File: config.mk
export PLATFORM = ihp-sg13g2
export DESIGN_NAME = mem_access_unit
export DESIGN_NICKNAME = d
export VERILOG_FILES = /design/src/rtl/mem_access_unit.sv
export SDC_FILE = /design/constraint.sdc
export NUM_CORES = 1
export LEC_CHECK = 0
export BUFFER_PORTS_ARGS = -buffer_cell sg13g2_buf_2
export CAP_MARGIN = 20
export CORE_MARGIN = 22
export CORE_UTILIZATION = 54
export CTS_BUF_LIST = sg13g2_buf_8 sg13g2_buf_16
export CTS_CLUSTER_SIZE = 4
export DETAILED_ROUTE_END_ITERATION = 8
export HOLD_SLACK_MARGIN = 0.05
export PLACE_DENSITY = 0.83
export SKIP_CTS_REPAIR_TIMING = 1
export SLEW_MARGIN = 15
export SYNTH_ARGS = -nofsm -noshare
export SYNTH_HDL_FRONTEND = slang
export SYNTH_SLANG_ARGS = --single-unit
File: constraint.sdc
create_clock -name clk -period 1.55 [get_ports clk]
set_clock_uncertainty 0.15 [all_clocks]
set_input_delay 0.31 -clock clk [delete_from_list [all_inputs] [get_ports clk]]
set_output_delay 0.31 -clock clk [all_outputs]
set_load 0.02 [all_outputs]
File: src/rtl/mem_access_unit.sv
`default_nettype none
// ============================================================================
// mem_access_unit : RV32I memory-stage load/store unit, single-outstanding bus.
// Revision: 1.0
// ============================================================================
module mem_access_unit #(
   parameter int TIMEOUT_CYCLES = 15
) (
   input  logic        clk,
   input  logic        rst,
   input  logic        req_valid,
   input  logic        req_write,
   input  logic [2:0]  req_type,
   input  logic [31:0] req_addr,
   input  logic [31:0] req_wdata,
   input  logic [4:0]  req_rd,
   output logic        stall,
   output logic        bus_req,
   output logic        bus_we,
   output logic [31:0] bus_addr,
   output logic [31:0] bus_wdata,
   output logic [3:0]  bus_be,
   input  logic        bus_ack,
   input  logic [31:0] bus_rdata,
   output logic        resp_valid,
   output logic [31:0] resp_data,
   output logic [4:0]  resp_rd,
   output logic [1:0]  fault
);

   typedef enum logic [1:0] {
      S_IDLE = 2'd0,
      S_BUS  = 2'd1,
      S_RESP = 2'd2
   } state_t;

   state_t      state, state_nxt;

   logic [31:0] r_addr;
   logic [31:0] r_wdata;
   logic [2:0]  r_type;
   logic        r_write;
   logic [4:0]  r_rd;
   logic [7:0]  r_count;

   logic        w_legal;
   logic        w_timeout;
   logic [3:0]  w_be;
   logic [31:0] w_wdata;
   logic [31:0] w_bshift;
   logic [31:0] w_hshift;
   logic [31:0] w_load;

   // Type codes 100/101 exist only as loads; stores above 010 are illegal.
   always_comb begin
      w_legal = 1'b0;
      case (req_type)
         3'b000:  w_legal = 1'b1;
         3'b001:  w_legal = ~req_addr[0];
         3'b010:  w_legal = (req_addr[1:0] == 2'b00);
         3'b100:  w_legal = ~req_write;
         3'b101:  w_legal = ~req_write & ~req_addr[0];
         default: w_legal = 1'b0;
      endcase
   end

   // Counter starts at 0 on BUS entry, so this is the TIMEOUT_CYCLES-th BUS cycle.
   assign w_timeout = (r_count == 8'(TIMEOUT_CYCLES - 1));

   always_comb begin
      w_be    = 4'b1111;
      w_wdata = r_wdata;
      if (r_write) begin
         case (r_type[1:0])
            2'b00: begin
               w_be    = 4'b0001 << r_addr[1:0];
               w_wdata = {4{r_wdata[7:0]}};
            end
            2'b01: begin
               w_be    = r_addr[1] ? 4'b1100 : 4'b0011;
               w_wdata = {2{r_wdata[15:0]}};
            end
            default: begin
               w_be    = 4'b1111;
               w_wdata = r_wdata;
            end
         endcase
      end
   end

   assign w_bshift = bus_rdata >> {r_addr[1:0], 3'b000};
   assign w_hshift = bus_rdata >> {r_addr[1], 4'b0000};

   always_comb begin
      case (r_type)
         3'b000:  w_load = {{24{w_bshift[7]}}, w_bshift[7:0]};
         3'b001:  w_load = {{16{w_hshift[15]}}, w_hshift[15:0]};
         3'b100:  w_load = {24'd0, w_bshift[7:0]};
         3'b101:  w_load = {16'd0, w_hshift[15:0]};
         default: w_load = bus_rdata;
      endcase
   end

   always_ff @(posedge clk) begin
      if (rst) state <= S_IDLE;
      else     state <= state_nxt;
   end

   always_comb begin
      state_nxt = state;
      stall     = 1'b0;
      bus_req   = 1'b0;
      bus_we    = 1'b0;
      bus_addr  = 32'd0;
      bus_wdata = 32'd0;
      bus_be    = 4'b0000;
      case (state)
         S_IDLE: begin
            if (req_valid && w_legal) begin
               stall     = 1'b1;
               state_nxt = S_BUS;
            end
         end
         S_BUS: begin
            stall     = 1'b1;
            bus_req   = 1'b1;
            bus_we    = r_write;
            bus_addr  = {r_addr[31:2], 2'b00};
            bus_wdata = w_wdata;
            bus_be    = w_be;
            if (bus_ack || w_timeout) state_nxt = S_RESP;
         end
         S_RESP:  state_nxt = S_IDLE;
         default: state_nxt = S_IDLE;
      endcase
   end

   always_ff @(posedge clk) begin
      if (rst) begin
         r_addr     <= 32'd0;
         r_wdata    <= 32'd0;
         r_type     <= 3'd0;
         r_write    <= 1'b0;
         r_rd       <= 5'd0;
         r_count    <= 8'd0;
         resp_valid <= 1'b0;
         resp_data  <= 32'd0;
         resp_rd    <= 5'd0;
         fault      <= 2'b00;
      end else begin
         resp_valid <= 1'b0;
         resp_data  <= 32'd0;
         resp_rd    <= 5'd0;
         fault      <= 2'b00;
         case (state)
            S_IDLE: begin
               r_count <= 8'd0;
               if (req_valid) begin
                  if (w_legal) begin
                     r_addr  <= req_addr;
                     r_wdata <= req_wdata;
                     r_type  <= req_type;
                     r_write <= req_write;
                     r_rd    <= req_rd;
                  end else begin
                     fault <= 2'b01;
                  end
               end
            end
            S_BUS: begin
               // An ack on the final allowed cycle wins over the timeout.
               if (bus_ack) begin
                  resp_valid <= ~r_write;
                  resp_data  <= r_write ? 32'd0 : w_load;
                  resp_rd    <= r_write ? 5'd0 : r_rd;
               end else begin
                  r_count <= r_count + 8'd1;
                  if (w_timeout) begin
                     resp_valid <= ~r_write;
                     resp_rd    <= r_write ? 5'd0 : r_rd;
                     fault      <= 2'b10;
                  end
               end
            end
            default: ;
         endcase
      end
   end

endmodule
`default_nettype wire

Yosys cells after proc, flatten, opt, wreduce, memory -nomap -nowiden

Index checks and enable logic that the tools add are counted.

Bitwise logic cells: 6
Equal/unequal tests: 13
Shift operators: 3
Reductions and logical operators: 13
Add/subtract/negate cells: 1
Mux-type cells: 29

Operators with widths:

| cell                                                                  | number |
|---|---|
| 32-bit one-hot mux with 4 select lines                                | 1 |
| 32-bit 2-to-1 mux                                                     | 3 |
| 32-bit one-hot mux with 2 select lines                                | 1 |
| 32-bit by 5-bit >> shifter with 16-bit output                         | 1 |
| 32-bit by 5-bit >> shifter with 8-bit output                          | 1 |
| 8-bit one-hot mux with 2 select lines                                 | 1 |
| 5-bit 2-to-1 mux                                                      | 3 |
| 3-bit equality test, second input constant                            | 4 |
| 4-bit 2-to-1 mux                                                      | 3 |
| 8-bit by 1-bit adder with 8-bit output, second input constant         | 1 |
| 8-bit by 4-bit equality test with 1-bit output, second input constant | 1 |
| 2-bit 2-to-1 mux                                                      | 4 |
| 8-bit 2-to-1 mux                                                      | 1 |
| 2-bit one-hot mux with 2 select lines                                 | 2 |
| 4-bit one-hot mux with 2 select lines                                 | 1 |
| 1-bit 2-to-1 mux                                                      | 7 |
| 3-bit by 1-bit equality test with 1-bit output, second input constant | 2 |
| 2-bit zero test                                                       | 3 |
| 3-bit zero test                                                       | 2 |
| 2-bit inequality test, second input constant                          | 3 |
| 1-bit inverter                                                        | 5 |
| 1-bit one-hot mux with 5 select lines                                 | 1 |
| 2-bit by 1-bit equality test with 1-bit output, second input constant | 2 |
| 2-bit AND reduction                                                   | 2 |
| other kinds (10)                                                      | 10 |

Bits in registers: 123
Input port bits: 109
Output and inout port bits: 111

Depth between registers and ports, before layout

Gate-level depths: netlist (run 1).

Word-level depth: 6
Mapped depth: 7
Depth with buffers taken out: 4

Worst setup path before layout (run 1)

Ideal clock, no wire load.

Path kind: register -> output
Start point: register r_type[1]
End point: output port bus_wdata[24]
Path buffers: 3
Required time: 1.090 ns
Path slack: 0.243 ns
Cell stages (with the launch flop): 7
Arrival time: 0.847 ns
Cells stage by stage: dfrbpq_1 -> buf_2 -> nand2b_1 -> buf_2 -> buf_2 -> nor2_1 -> nor3_1

Word-level cells in the longest chain between the ends: 4
Elaborated cells on any way between the ends: 5
Those cells by class: eq/ne: 1; mux: 3; reduce/logical: 1

RTL lines:

| element                                                                                  | line | source |
|---|---|---|
| start: declaration                                                                       | 41   | `logic [2:0] r_type;` |
| start signal: assignment                                                                 | 162  | `r_type <= req_type;` |
| 2-bit by 1-bit equality test with 1-bit output / 2-bit zero test (equally long branches) | 74   | `case (r_type[1:0])` |
| 32-bit one-hot mux with 2 select lines *                                                 | 74   |  |
| 32-bit 2-to-1 mux *                                                                      | 73   | `if (r_write) begin` |
| 32-bit 2-to-1 mux *                                                                      | 117  | `case (state)` |
| end: declaration                                                                         | 21   | `output logic [31:0] bus_wdata,` |

Every way passes the cells marked *; elsewhere a longest branch is shown, timed or not.

Worst setup path after layout (run 1)

Start point: register r_type[1]
End point: output port bus_wdata[11]

The elaborated chain is that of the path after synthesis.

==> impl_metrics.env, run 1 <==
export IMPL_total_power_mw=9.75
export IMPL_clockBufferDepth=3
export IMPL_worstSetupPathType="flip-flop to primary output"
export IMPL_timing_final_setup_violations=60
export IMPL_die_area_mm2=0.0385
export IMPL_insertion_delay_ps=370
export IMPL_crit_end="bus_wdata[11]"
export IMPL_seq_area_mm2=0.00603
export IMPL_internal_power_mw=8.04
export IMPL_worstSetupEndpointType="primary output"
export IMPL_numCtsBuffers=49
export IMPL_ir_worst_vdd_v=0.00958
export IMPL_min_period_ps=1700
export IMPL_grt_first_pass_wirelength_um=43100
export IMPL_start_util=0.545
export IMPL_r2r_end="resp_data[10]"
export IMPL_cp_data_arrival_time_ps=1240
export IMPL_synthToLayoutAreaGrowth_pct=55.8
export IMPL_layout_drive_gt1_share=0.319
export IMPL_n_antenna_cell=0
export IMPL_maxCapViolations=0
export IMPL_dp_cells=1078
export IMPL_placed_cell_area_mm2=0.0154
export IMPL_place_congestion=0.582
export IMPL_slew_headroom=0.848
export IMPL_multi_input_area_mm2=0.00578
export IMPL_final_setup_worst_slack_ps=-152
export IMPL_min_path_type="primary input to flip-flop"
export IMPL_violations="max-fanout violations, negative setup slack"
export IMPL_viasPerCell=5.43
export IMPL_synth_area_per_cell_um2=17.8
export IMPL_drtIter0Drc=531
export IMPL_ant_nets=0
export IMPL_crit_path_start="r_type[1]"
export IMPL_grt_max_degree=17
export IMPL_drt_wl_total_um=35200
export IMPL_overflow=0
export IMPL_die_y_um=196
export IMPL_combinationalPowerShare=0.097
export IMPL_preCtsSetupSlack_ps=9.05
export IMPL_io_buffer_count=217
export IMPL_ff2ff_path_depth=6
export IMPL_grt_setup_unrepaired="yes"
export IMPL_post_drt_wl_per_cell_um=28.8
export IMPL_via_count=6650
export IMPL_clk_pin_slew_worst_paths_ps=20
export IMPL_htreeDepth=5
export IMPL_antenna_found_initial=0
export IMPL_cp_required_ps=1090
export IMPL_pwr_share_seq=0.460
export IMPL_die_w_um=196
export IMPL_cts_tree="built"
export IMPL_drv_fanout=1
export IMPL_seq_area_frac_synth=0.482
export IMPL_cts_root_buf="buf_8"
export IMPL_grt_usage=0.0987
export IMPL_worst_pin_slew_ps=382
export IMPL_start_kind="flip-flop"
export IMPL_syn_area_mm2=0.0125
export IMPL_status="finished with violations"
export IMPL_numClockSinks=123
export IMPL_fin_area_mm2=0.0195
export IMPL_critPathMaxFanout=7
export IMPL_io_pins=220
export IMPL_place_detailed_hpwl_um=22800
export IMPL_drc=0
export IMPL_stdcell_count=1224
export IMPL_p_sw_frac=0.175
export IMPL_p_leak_nw=432
export IMPL_nNetsFinal=1330
export IMPL_maxSlewViolCount=0
export IMPL_first_pass_iters=5
export IMPL_pwr_share_clk=0.443
export IMPL_nWellTaps=0
export IMPL_row_count=40
export IMPL_min_period_over_period=1.10
export IMPL_switchingPower_mw=1.71
export IMPL_p_per_area_mw_per_mm2=501
export IMPL_syn_inst=703
export IMPL_fillers=738
export IMPL_min_delay_start="bus_rdata[8]"
export IMPL_ys_seq_elements=123
export IMPL_grt_pass1_vias=6102
export IMPL_clock_fmax_mhz=587
export IMPL_finalHoldViolCount=0
export IMPL_fin_util=0.849
export IMPL_r2r_start="state[1]"
export IMPL_synthFlopType="dfrbpq_1"
export IMPL_synth_cell_types=34
export IMPL_synth_warnings=1
export IMPL_core_area_mm2=0.0229
export IMPL_reg2reg_slack_ps=150
## routing by layer
layer,up-vias,share of wire,wire length (um),GRT usage
Metal5,-,0.000057,2,0
Metal1,3355,-,-,-
Metal3,268,0.38,13400,0.152
Metal2,3025,0.56,19900,0.255
Metal4,2,0.056,1960,0
## power by group through the flow
stage / registers [mW] / clock network (mW) / logic (mW)
global route: 4.49 / 4.51 / 1.01
finish: 4.48 / 4.32 / 0.948
CTS: 4.48 / 4.31 / 0.679
global placement: 4.51 / 0 / 0.661
detailed placement: 4.51 / 0 / 0.674
floorplan: 4.50 / 0 / 0.481
## cell usage in the layout, fill, tap and decap left out, drive strengths merged, types with 13 or more instances in the layout
cell type and count:
buf 377, nor2b 148, tiehi 123, dfrbpq 123, mux2 94, dlygate4sd3 75
a21oi 57, and2 48, nand2 46, nor2 31, o21ai 27, nor3 14
inv 13
## worst min path at each step
stage	cells after the start	to	slack [ps]
3_5_place_dp	1	resp_rd[2]	120
3_3_place_gp	1	resp_rd[1]	110
6_report	3	resp_data[8]	50
5_1_grt	3	resp_data[8]	40
4_1_cts	3	fault[0]	-30
2_1_floorplan	1	resp_rd[0]	100
## metrics by stage
step	hold WS, ps	TNS, ps
floorplan	102	0
global placement	114	0
detailed placement	116	0
CTS	-32.7	-11830
global route	36.5	-8330
finish	45.4	-2850
## cells in the mapped netlist (8+ instances only)
cell	instances	share of area
mux2_1	94	0.14
dfrbpq_1	123	0.48
nand2_1	45	0.026
inv_1	8	0.0035
nor2b_1	147	0.11
buf_1	29	0.017
a22oi_1	10	0.0087
nand3b_1	10	0.010
buf_2	14	0.010
a21oi_1	45	0.033
and2_1	48	0.035
nor3_1	14	0.010
a21oi_2	12	0.014
o21ai_1	27	0.020
buf_16	9	0.033
nor2_1	29	0.017
## state kept, by name, summed over array words and instances, names as in the netlist
register	flops
r_type	3
r_rd	5
resp_data	32
fault	2
r_addr	32
r_write	1
r_count	8
state	2
r_wdata	32
resp_rd	5
resp_valid	1
## critical path: stages, from the launching register on
cell and delay, ps:
dfrbpq_2 190, nand2b_2 140, nor2_2 170, buf_2 140, nand2_2 60, a21oi_2 90
buf_8 90
## final cells by class
| type | count | area share |
|---|---|---|
| sequential | 123 | 0.310 |
| inverter | 8 | 0.00252 |
| tie | 125 | 0.0466 |
| clock inverter | 5 | 0.00140 |
| clock buffer | 49 | 0.0772 |
| timing repair buffer | 403 | 0.265 |
| multi-input combinational | 511 | 0.297 |
## logic make-up (layout without fill, tap and decap cells)
group	count (synthesis)	in the layout	synth area share
compound gates	97	97	0.0781
xor+xnor	2	2	0.00232
buf+inv	67	465	0.0713
flops	123	123	0.482
mux	94	94	0.136
other cells	2	125	0.00116
simple gates	318	318	0.229
(Power assumes the default switching activity.)
==> run 2, diff against run 1 <==
--- a/config.mk
+++ b/config.mk
@@ -8,12 +8,12 @@
 export BUFFER_PORTS_ARGS = -buffer_cell sg13g2_buf_2
 export CAP_MARGIN = 20
 export CORE_MARGIN = 22
-export CORE_UTILIZATION = 54
+export CORE_UTILIZATION = 40
 export CTS_BUF_LIST = sg13g2_buf_8 sg13g2_buf_16
 export CTS_CLUSTER_SIZE = 4
 export DETAILED_ROUTE_END_ITERATION = 8
 export HOLD_SLACK_MARGIN = 0.05
-export PLACE_DENSITY = 0.83
+export RECOVER_POWER = 100
 export SKIP_CTS_REPAIR_TIMING = 1
 export SLEW_MARGIN = 15
 export SYNTH_ARGS = -nofsm -noshare
==> run 2 against run 1 <==
  * The run still ends with max-fanout violations, negative setup slack unresolved
  * Flip-flop and latch count did not move
  * Clock power is 1% lower
  * Count of clock-buffer cells in the layout did not move
  * Register-to-register slack got worse by 170 ps
  * Critical endpoint is now bus_wdata[30]
==> impl_metrics.env, run 2 (same netlist as run 1, synthesis figures left out) <==
export IMPL_viasPerCell=5.13
export IMPL_mostFrequentLayoutCell="buf_2"
export IMPL_ff2ff_path_depth=7
export IMPL_cts_tree="built"
export IMPL_core_area_mm2=0.0307
export IMPL_slowest_delay_ps=230
export IMPL_layout_common_cells="buf_2, nor2b_1, tiehi"
export IMPL_start_util=0.407
export IMPL_p_leak_nw=898
export IMPL_place_congestion=0.576
export IMPL_via_count=6281
export IMPL_htreeDepth=5
export IMPL_holdPathStages=3
export IMPL_io_pins=220
export IMPL_cp_data_arrival_time_ps=1220
export IMPL_reg2reg_slack_ps=-20
export IMPL_final_setup_worst_slack_ps=-133
export IMPL_metal3_wirelength_um=13900
export IMPL_nWellTaps=0
export IMPL_synthToLayoutAreaGrowth_pct=52.8
export IMPL_hold_end="resp_data[14]"
export IMPL_drt_wl_total_um=32200
export IMPL_place_detailed_hpwl_um=23400
export IMPL_die_y_um=221
export IMPL_timing_final_setup_violations=71
export IMPL_worstSetupPathType="flip-flop to primary output"
export IMPL_dp_cells=1071
export IMPL_critPathBufInv=2
export IMPL_top_regs="r_addr x32, r_wdata x32, resp_data x32"
export IMPL_row_count=46
export IMPL_setup_tns_ps=-3650
export IMPL_layout_drive_gt1_share=0.257
export IMPL_drt_metal2_wl_um=17600
export IMPL_wl_metal4_um=750
export IMPL_finalHoldViolCount=0
export IMPL_min_path_type="primary input to flip-flop"
export IMPL_min_period_ps=1680
export IMPL_min_delay_start="bus_rdata[14]"
export IMPL_crit_chain="nor2b_2, buf_8, nor2_1, nor3_2, buf_2"
export IMPL_grt_setup_unrepaired="yes"
export IMPL_slew_headroom=0.872
export IMPL_numCtsBuffers=49
export IMPL_clk_pin_slew_worst_paths_ps=20
export IMPL_cp_required_ps=1090
export IMPL_cpMaxStageDelayCell="nor2b_2"
export IMPL_ir_worst_vdd_v=0.00761
export IMPL_numClockSinks=123
export IMPL_io_buffer_count=217
export IMPL_die_w_um=221
export IMPL_r2r_end="r_addr[18]"
export IMPL_overflow=0
export IMPL_stdcell_count=1224
export IMPL_clock_fmax_mhz=594
export IMPL_worstSetupEndpointType="primary output"
export IMPL_status="finished with violations"
export IMPL_drc=0
export IMPL_maxCapViolations=0
export IMPL_post_drt_wl_per_cell_um=26.3
export IMPL_drv_fanout=1
export IMPL_drtIter0Drc=292
export IMPL_violations="max-fanout violations, negative setup slack"
export IMPL_grt_first_pass_wirelength_um=42200
export IMPL_clockBufferDepth=3
export IMPL_first_pass_iters=4
export IMPL_n_antenna_cell=0
export IMPL_antenna_found_initial=0
export IMPL_grt_usage=0.0777
export IMPL_insertion_delay_ps=360
export IMPL_critPathMaxFanout=8
export IMPL_r2r_start="state[0]"
export IMPL_min_period_over_period=1.09
export IMPL_nNetsFinal=1330
export IMPL_maxSlewViolCount=0
export IMPL_path_delay_family="simple AND/OR/NAND/NOR gates"
export IMPL_grt_pass1_vias=5969
export IMPL_grt_max_degree=17
export IMPL_p_per_area_mw_per_mm2=506
export IMPL_cts_root_buf="buf_8"
export IMPL_die_area_mm2=0.0487
export IMPL_worst_pin_slew_ps=322
export IMPL_ant_nets=0
export IMPL_start_kind="flip-flop"
-- run 2: worst max path at each step --
stage,startpoint,endpoint,cells past startpoint
after global placement,req_addr[0],r_wdata[7],7
final,r_write,bus_wdata[30],5
after global routing,r_type[1],bus_wdata[17],7
after floorplan,r_type[1],bus_wdata[24],6
after CTS,r_write,bus_wdata[30],5
after detailed placement,req_addr[0],r_addr[18],8
-- run 2: worst register-to-register path: stages, from the launching register on --
cell      delay, ps
dfrbpq_2        200
nor2_1           80
nand2_1         120
nor2b_1         210
buf_8           150
buf_1            90
buf_1           230
mux2_1          220
-- run 2: power by group --
group	switching (mW)	total [mW]	internal [mW]
clock	1.21	4.27	3.06
combinational	0.377	0.910	0.533
sequential	0.0443	4.48	4.43
total	1.63	9.66	8.03
-- run 2: final cells by class --
| class | count | area (um2) |
|---|---|---|
| timing repair buffer | 403 | 4900 |
| clock inverter | 5 | 27.2 |
| inverter | 8 | 49.0 |
| tie | 125 | 907 |
| fill | 1546 | 11600 |
| sequential | 123 | 6030 |
| multi-input combinational | 511 | 5680 |
| clock buffer | 49 | 1500 |
-- run 2: per-stage QoR --
step	area (um2)	hold WS [ps]	util	setup WS (ps)	total power [mW]
6_report	19100	51.7	0.622	-133	9.66
5_1_grt	19100	50.4	0.622	-224	9.94
4_1_cts	16900	-33.0	0.550	-330	9.47
3_5_place_dp	15400	113	0.500	-200	5.18
3_3_place_gp	15300	108	0.500	17.0	5.18
2_1_floorplan	13400	102	-	243	4.98
-- run 2: per-layer routing --
| metal | share of wire | track usage |
|---|---|---|
| Metal5 | 0.000031 | 0 |
| Metal4 | 0.023 | 0.00137 |
| Metal3 | 0.43 | 0.129 |
| Metal2 | 0.55 | 0.187 |
==> run 3, diff against run 2 <==
--- a/config.mk
+++ b/config.mk
@@ -7,12 +7,15 @@
 export LEC_CHECK = 0
 export BUFFER_PORTS_ARGS = -buffer_cell sg13g2_buf_2
 export CAP_MARGIN = 20
+export CELL_PAD_IN_SITES_DETAIL_PLACEMENT = 1
+export CELL_PAD_IN_SITES_GLOBAL_PLACEMENT = 2
 export CORE_MARGIN = 22
-export CORE_UTILIZATION = 40
+export CORE_UTILIZATION = 35
 export CTS_BUF_LIST = sg13g2_buf_8 sg13g2_buf_16
 export CTS_CLUSTER_SIZE = 4
 export DETAILED_ROUTE_END_ITERATION = 8
 export HOLD_SLACK_MARGIN = 0.05
+export PLACE_DENSITY_LB_ADDON = 0.1
 export RECOVER_POWER = 100
 export SKIP_CTS_REPAIR_TIMING = 1
 export SLEW_MARGIN = 15
==> run 3 against run 2 <==
  * Critical path depth is 2 higher
  * Final area up 2.3%
  * Worst hold slack improved by 4.1 ps
  * Utilization is 6.3 points lower
  * Die area is 11% higher
  * Largest power group unchanged
  * Critical endpoint is now bus_wdata[23]
  * The run still ends with max-fanout violations, negative setup slack unresolved
  * Combinational power is 4.9% higher
  * Non-clock buffer count is 14 higher
==> impl_metrics.env, run 3 (same netlist as run 1, synthesis figures left out) <==
export IMPL_status="finished with violations"
export IMPL_violations="max-fanout violations, negative setup slack"
export IMPL_io_buffer_count=217
export IMPL_nNetsFinal=1344
export IMPL_min_period_over_period=1.08
export IMPL_fin_area_mm2=0.0195
export IMPL_numCtsBuffers=49
export IMPL_place_congestion=0.560
export IMPL_preCtsSetupSlack_ps=1.42
export IMPL_p_leak_nw=1030
export IMPL_slew_headroom=0.861
export IMPL_drv_fanout=1
export IMPL_maxSlewViolCount=0
export IMPL_grt_pass1_vias=6315
export IMPL_numClockSinks=123
export IMPL_metal3_usage=0.131
export IMPL_drtIter0Drc=224
export IMPL_overflow=0
export IMPL_pwr_share_clk=0.441
export IMPL_die_w_um=233
export IMPL_io_pins=220
export IMPL_top_regs="r_addr x32, r_wdata x32, resp_data x32"
export IMPL_maxCapViolations=0
export IMPL_die_y_um=233
export IMPL_ant_nets=0
export IMPL_first_pass_iters=4
export IMPL_worstSetupPathType="flip-flop to primary output"
export IMPL_grt_usage=0.0767
export IMPL_place_detailed_hpwl_um=26100
export IMPL_finalHoldViolCount=0
export IMPL_ir_worst_vdd_v=0.00914
export IMPL_total_power_mw=9.72
export IMPL_layout_drive_gt1_share=0.270
export IMPL_cp_data_arrival_time_ps=1210
export IMPL_drt_wl_total_um=34200
export IMPL_core_area_mm2=0.0349
export IMPL_worstSetupEndpointType="primary output"
export IMPL_drc=0
export IMPL_clockBufferDepth=3
export IMPL_min_path_type="primary input to flip-flop"
export IMPL_cts_root_buf="buf_8"
export IMPL_clock_fmax_mhz=597
export IMPL_nWellTaps=0
export IMPL_internal_power_mw=8.06
export IMPL_switchingPower_mw=1.66
export IMPL_min_period_ps=1670
export IMPL_die_area_mm2=0.0543
export IMPL_viasPerCell=4.92
export IMPL_combinationalPowerShare=0.098
export IMPL_n_antenna_cell=0
export IMPL_metal4_usage=0
export IMPL_p_per_area_mw_per_mm2=498
export IMPL_worst_pin_slew_ps=348
export IMPL_start_kind="flip-flop"
export IMPL_grt_max_degree=17
export IMPL_synthToLayoutAreaGrowth_pct=56.3
export IMPL_fillers=2298
export IMPL_cp_required_ps=1090
export IMPL_metal2_usage=0.181
export IMPL_grt_first_pass_wirelength_um=46500
export IMPL_row_count=49
export IMPL_start_util=0.358
export IMPL_layout_common_cells="buf_2, nor2b_1, tiehi"
export IMPL_htreeDepth=5
export IMPL_antenna_found_initial=0
export IMPL_cts_tree="built"
export IMPL_placed_cell_area_mm2=0.0156
export IMPL_grt_setup_unrepaired="yes"
export IMPL_timing_final_setup_violations=62
export IMPL_via_count=6089
export IMPL_critPathMaxFanout=5
export IMPL_pwr_share_seq=0.460
export IMPL_mostFrequentLayoutCell="buf_2"
export IMPL_gr_max_usage_layer="Metal2"
export IMPL_post_drt_wl_per_cell_um=27.6
export IMPL_p_sw_frac=0.171
export IMPL_final_setup_worst_slack_ps=-125
export IMPL_insertion_delay_ps=370
export IMPL_clk_pin_slew_worst_paths_ps=20
==> run 3: cell types whose count changed in the layout (fill, tap and decap cells not counted), moves of 5 or more <==
cell and change:
buf_8 +23, buf_2 -10, a21oi_1 -9, a21oi_2 +9, nand2_1 -5, nand2_2 +5, nor2_1 +5, nor2_2 -5
==> run 3: worst paths after layout <==
path | start | to | slack [ps] | cells past startpoint
setup / recovery | r_type[1] | bus_wdata[23] | -120 | 7
hold / removal | bus_rdata[15] | resp_data[15] | 60 | 3
setup reg to reg | r_addr[1] | resp_data[3] | 150 | 5
hold reg to reg | r_rd[1] | resp_rd[1] | 120 | 1
==> run 3: critical path, stage by stage, from the launching register on <==
cell and delay, ps:
dfrbpq_2 180, buf_1 80, nor2b_2 80, buf_8 100, buf_1 80, nand2_1 80
a21oi_1 120, buf_2 140
==> run 3: cell type report <==
cell class	count	area, um2	area share
Sequential cell	123	6030	0.309
Multi-Input combinational cell	511	5740	0.294
Timing Repair Buffer	417	5280	0.270
Clock buffer	49	1500	0.0770
Tie cell	125	907	0.0464
Inverter	8	49.0	0.00251
Clock inverter	5	27.2	0.00139
==> run 3: power by group through the flow <==
| stage | clock (mW) | sequential, mW | combinational, mW |
|---|---|---|---|
| final | 4.29 | 4.48 | 0.955 |
| after global routing | 4.53 | 4.48 | 1.03 |
| after CTS | 4.35 | 4.48 | 0.726 |
| after detailed placement | 0 | 4.51 | 0.723 |
| after global placement | 0 | 4.51 | 0.719 |
| after floorplan | 0 | 4.50 | 0.481 |
==> run 3: through the flow <==
| stage | hold WS, ps | TNS, ps | instances | utilization |
|---|---|---|---|---|
| final | 55.9 | -2350 | 1238 | 0.559 |
| after global routing | 34.7 | -9590 | 1238 | 0.559 |
| after CTS | -46.4 | -15340 | 1137 | 0.489 |
| after detailed placement | 120 | 0 | 1083 | 0.445 |
| after global placement | 115 | 0 | 1083 | 0.445 |
| after floorplan | 102 | 0 | 826 | - |
==> run 3: routing by layer <==
layer	vias to the layer above	routed length (um)
Metal1	3384	-
Metal3	32	15300
Metal4	0	181
Metal2	2673	18700
Metal5	-	0
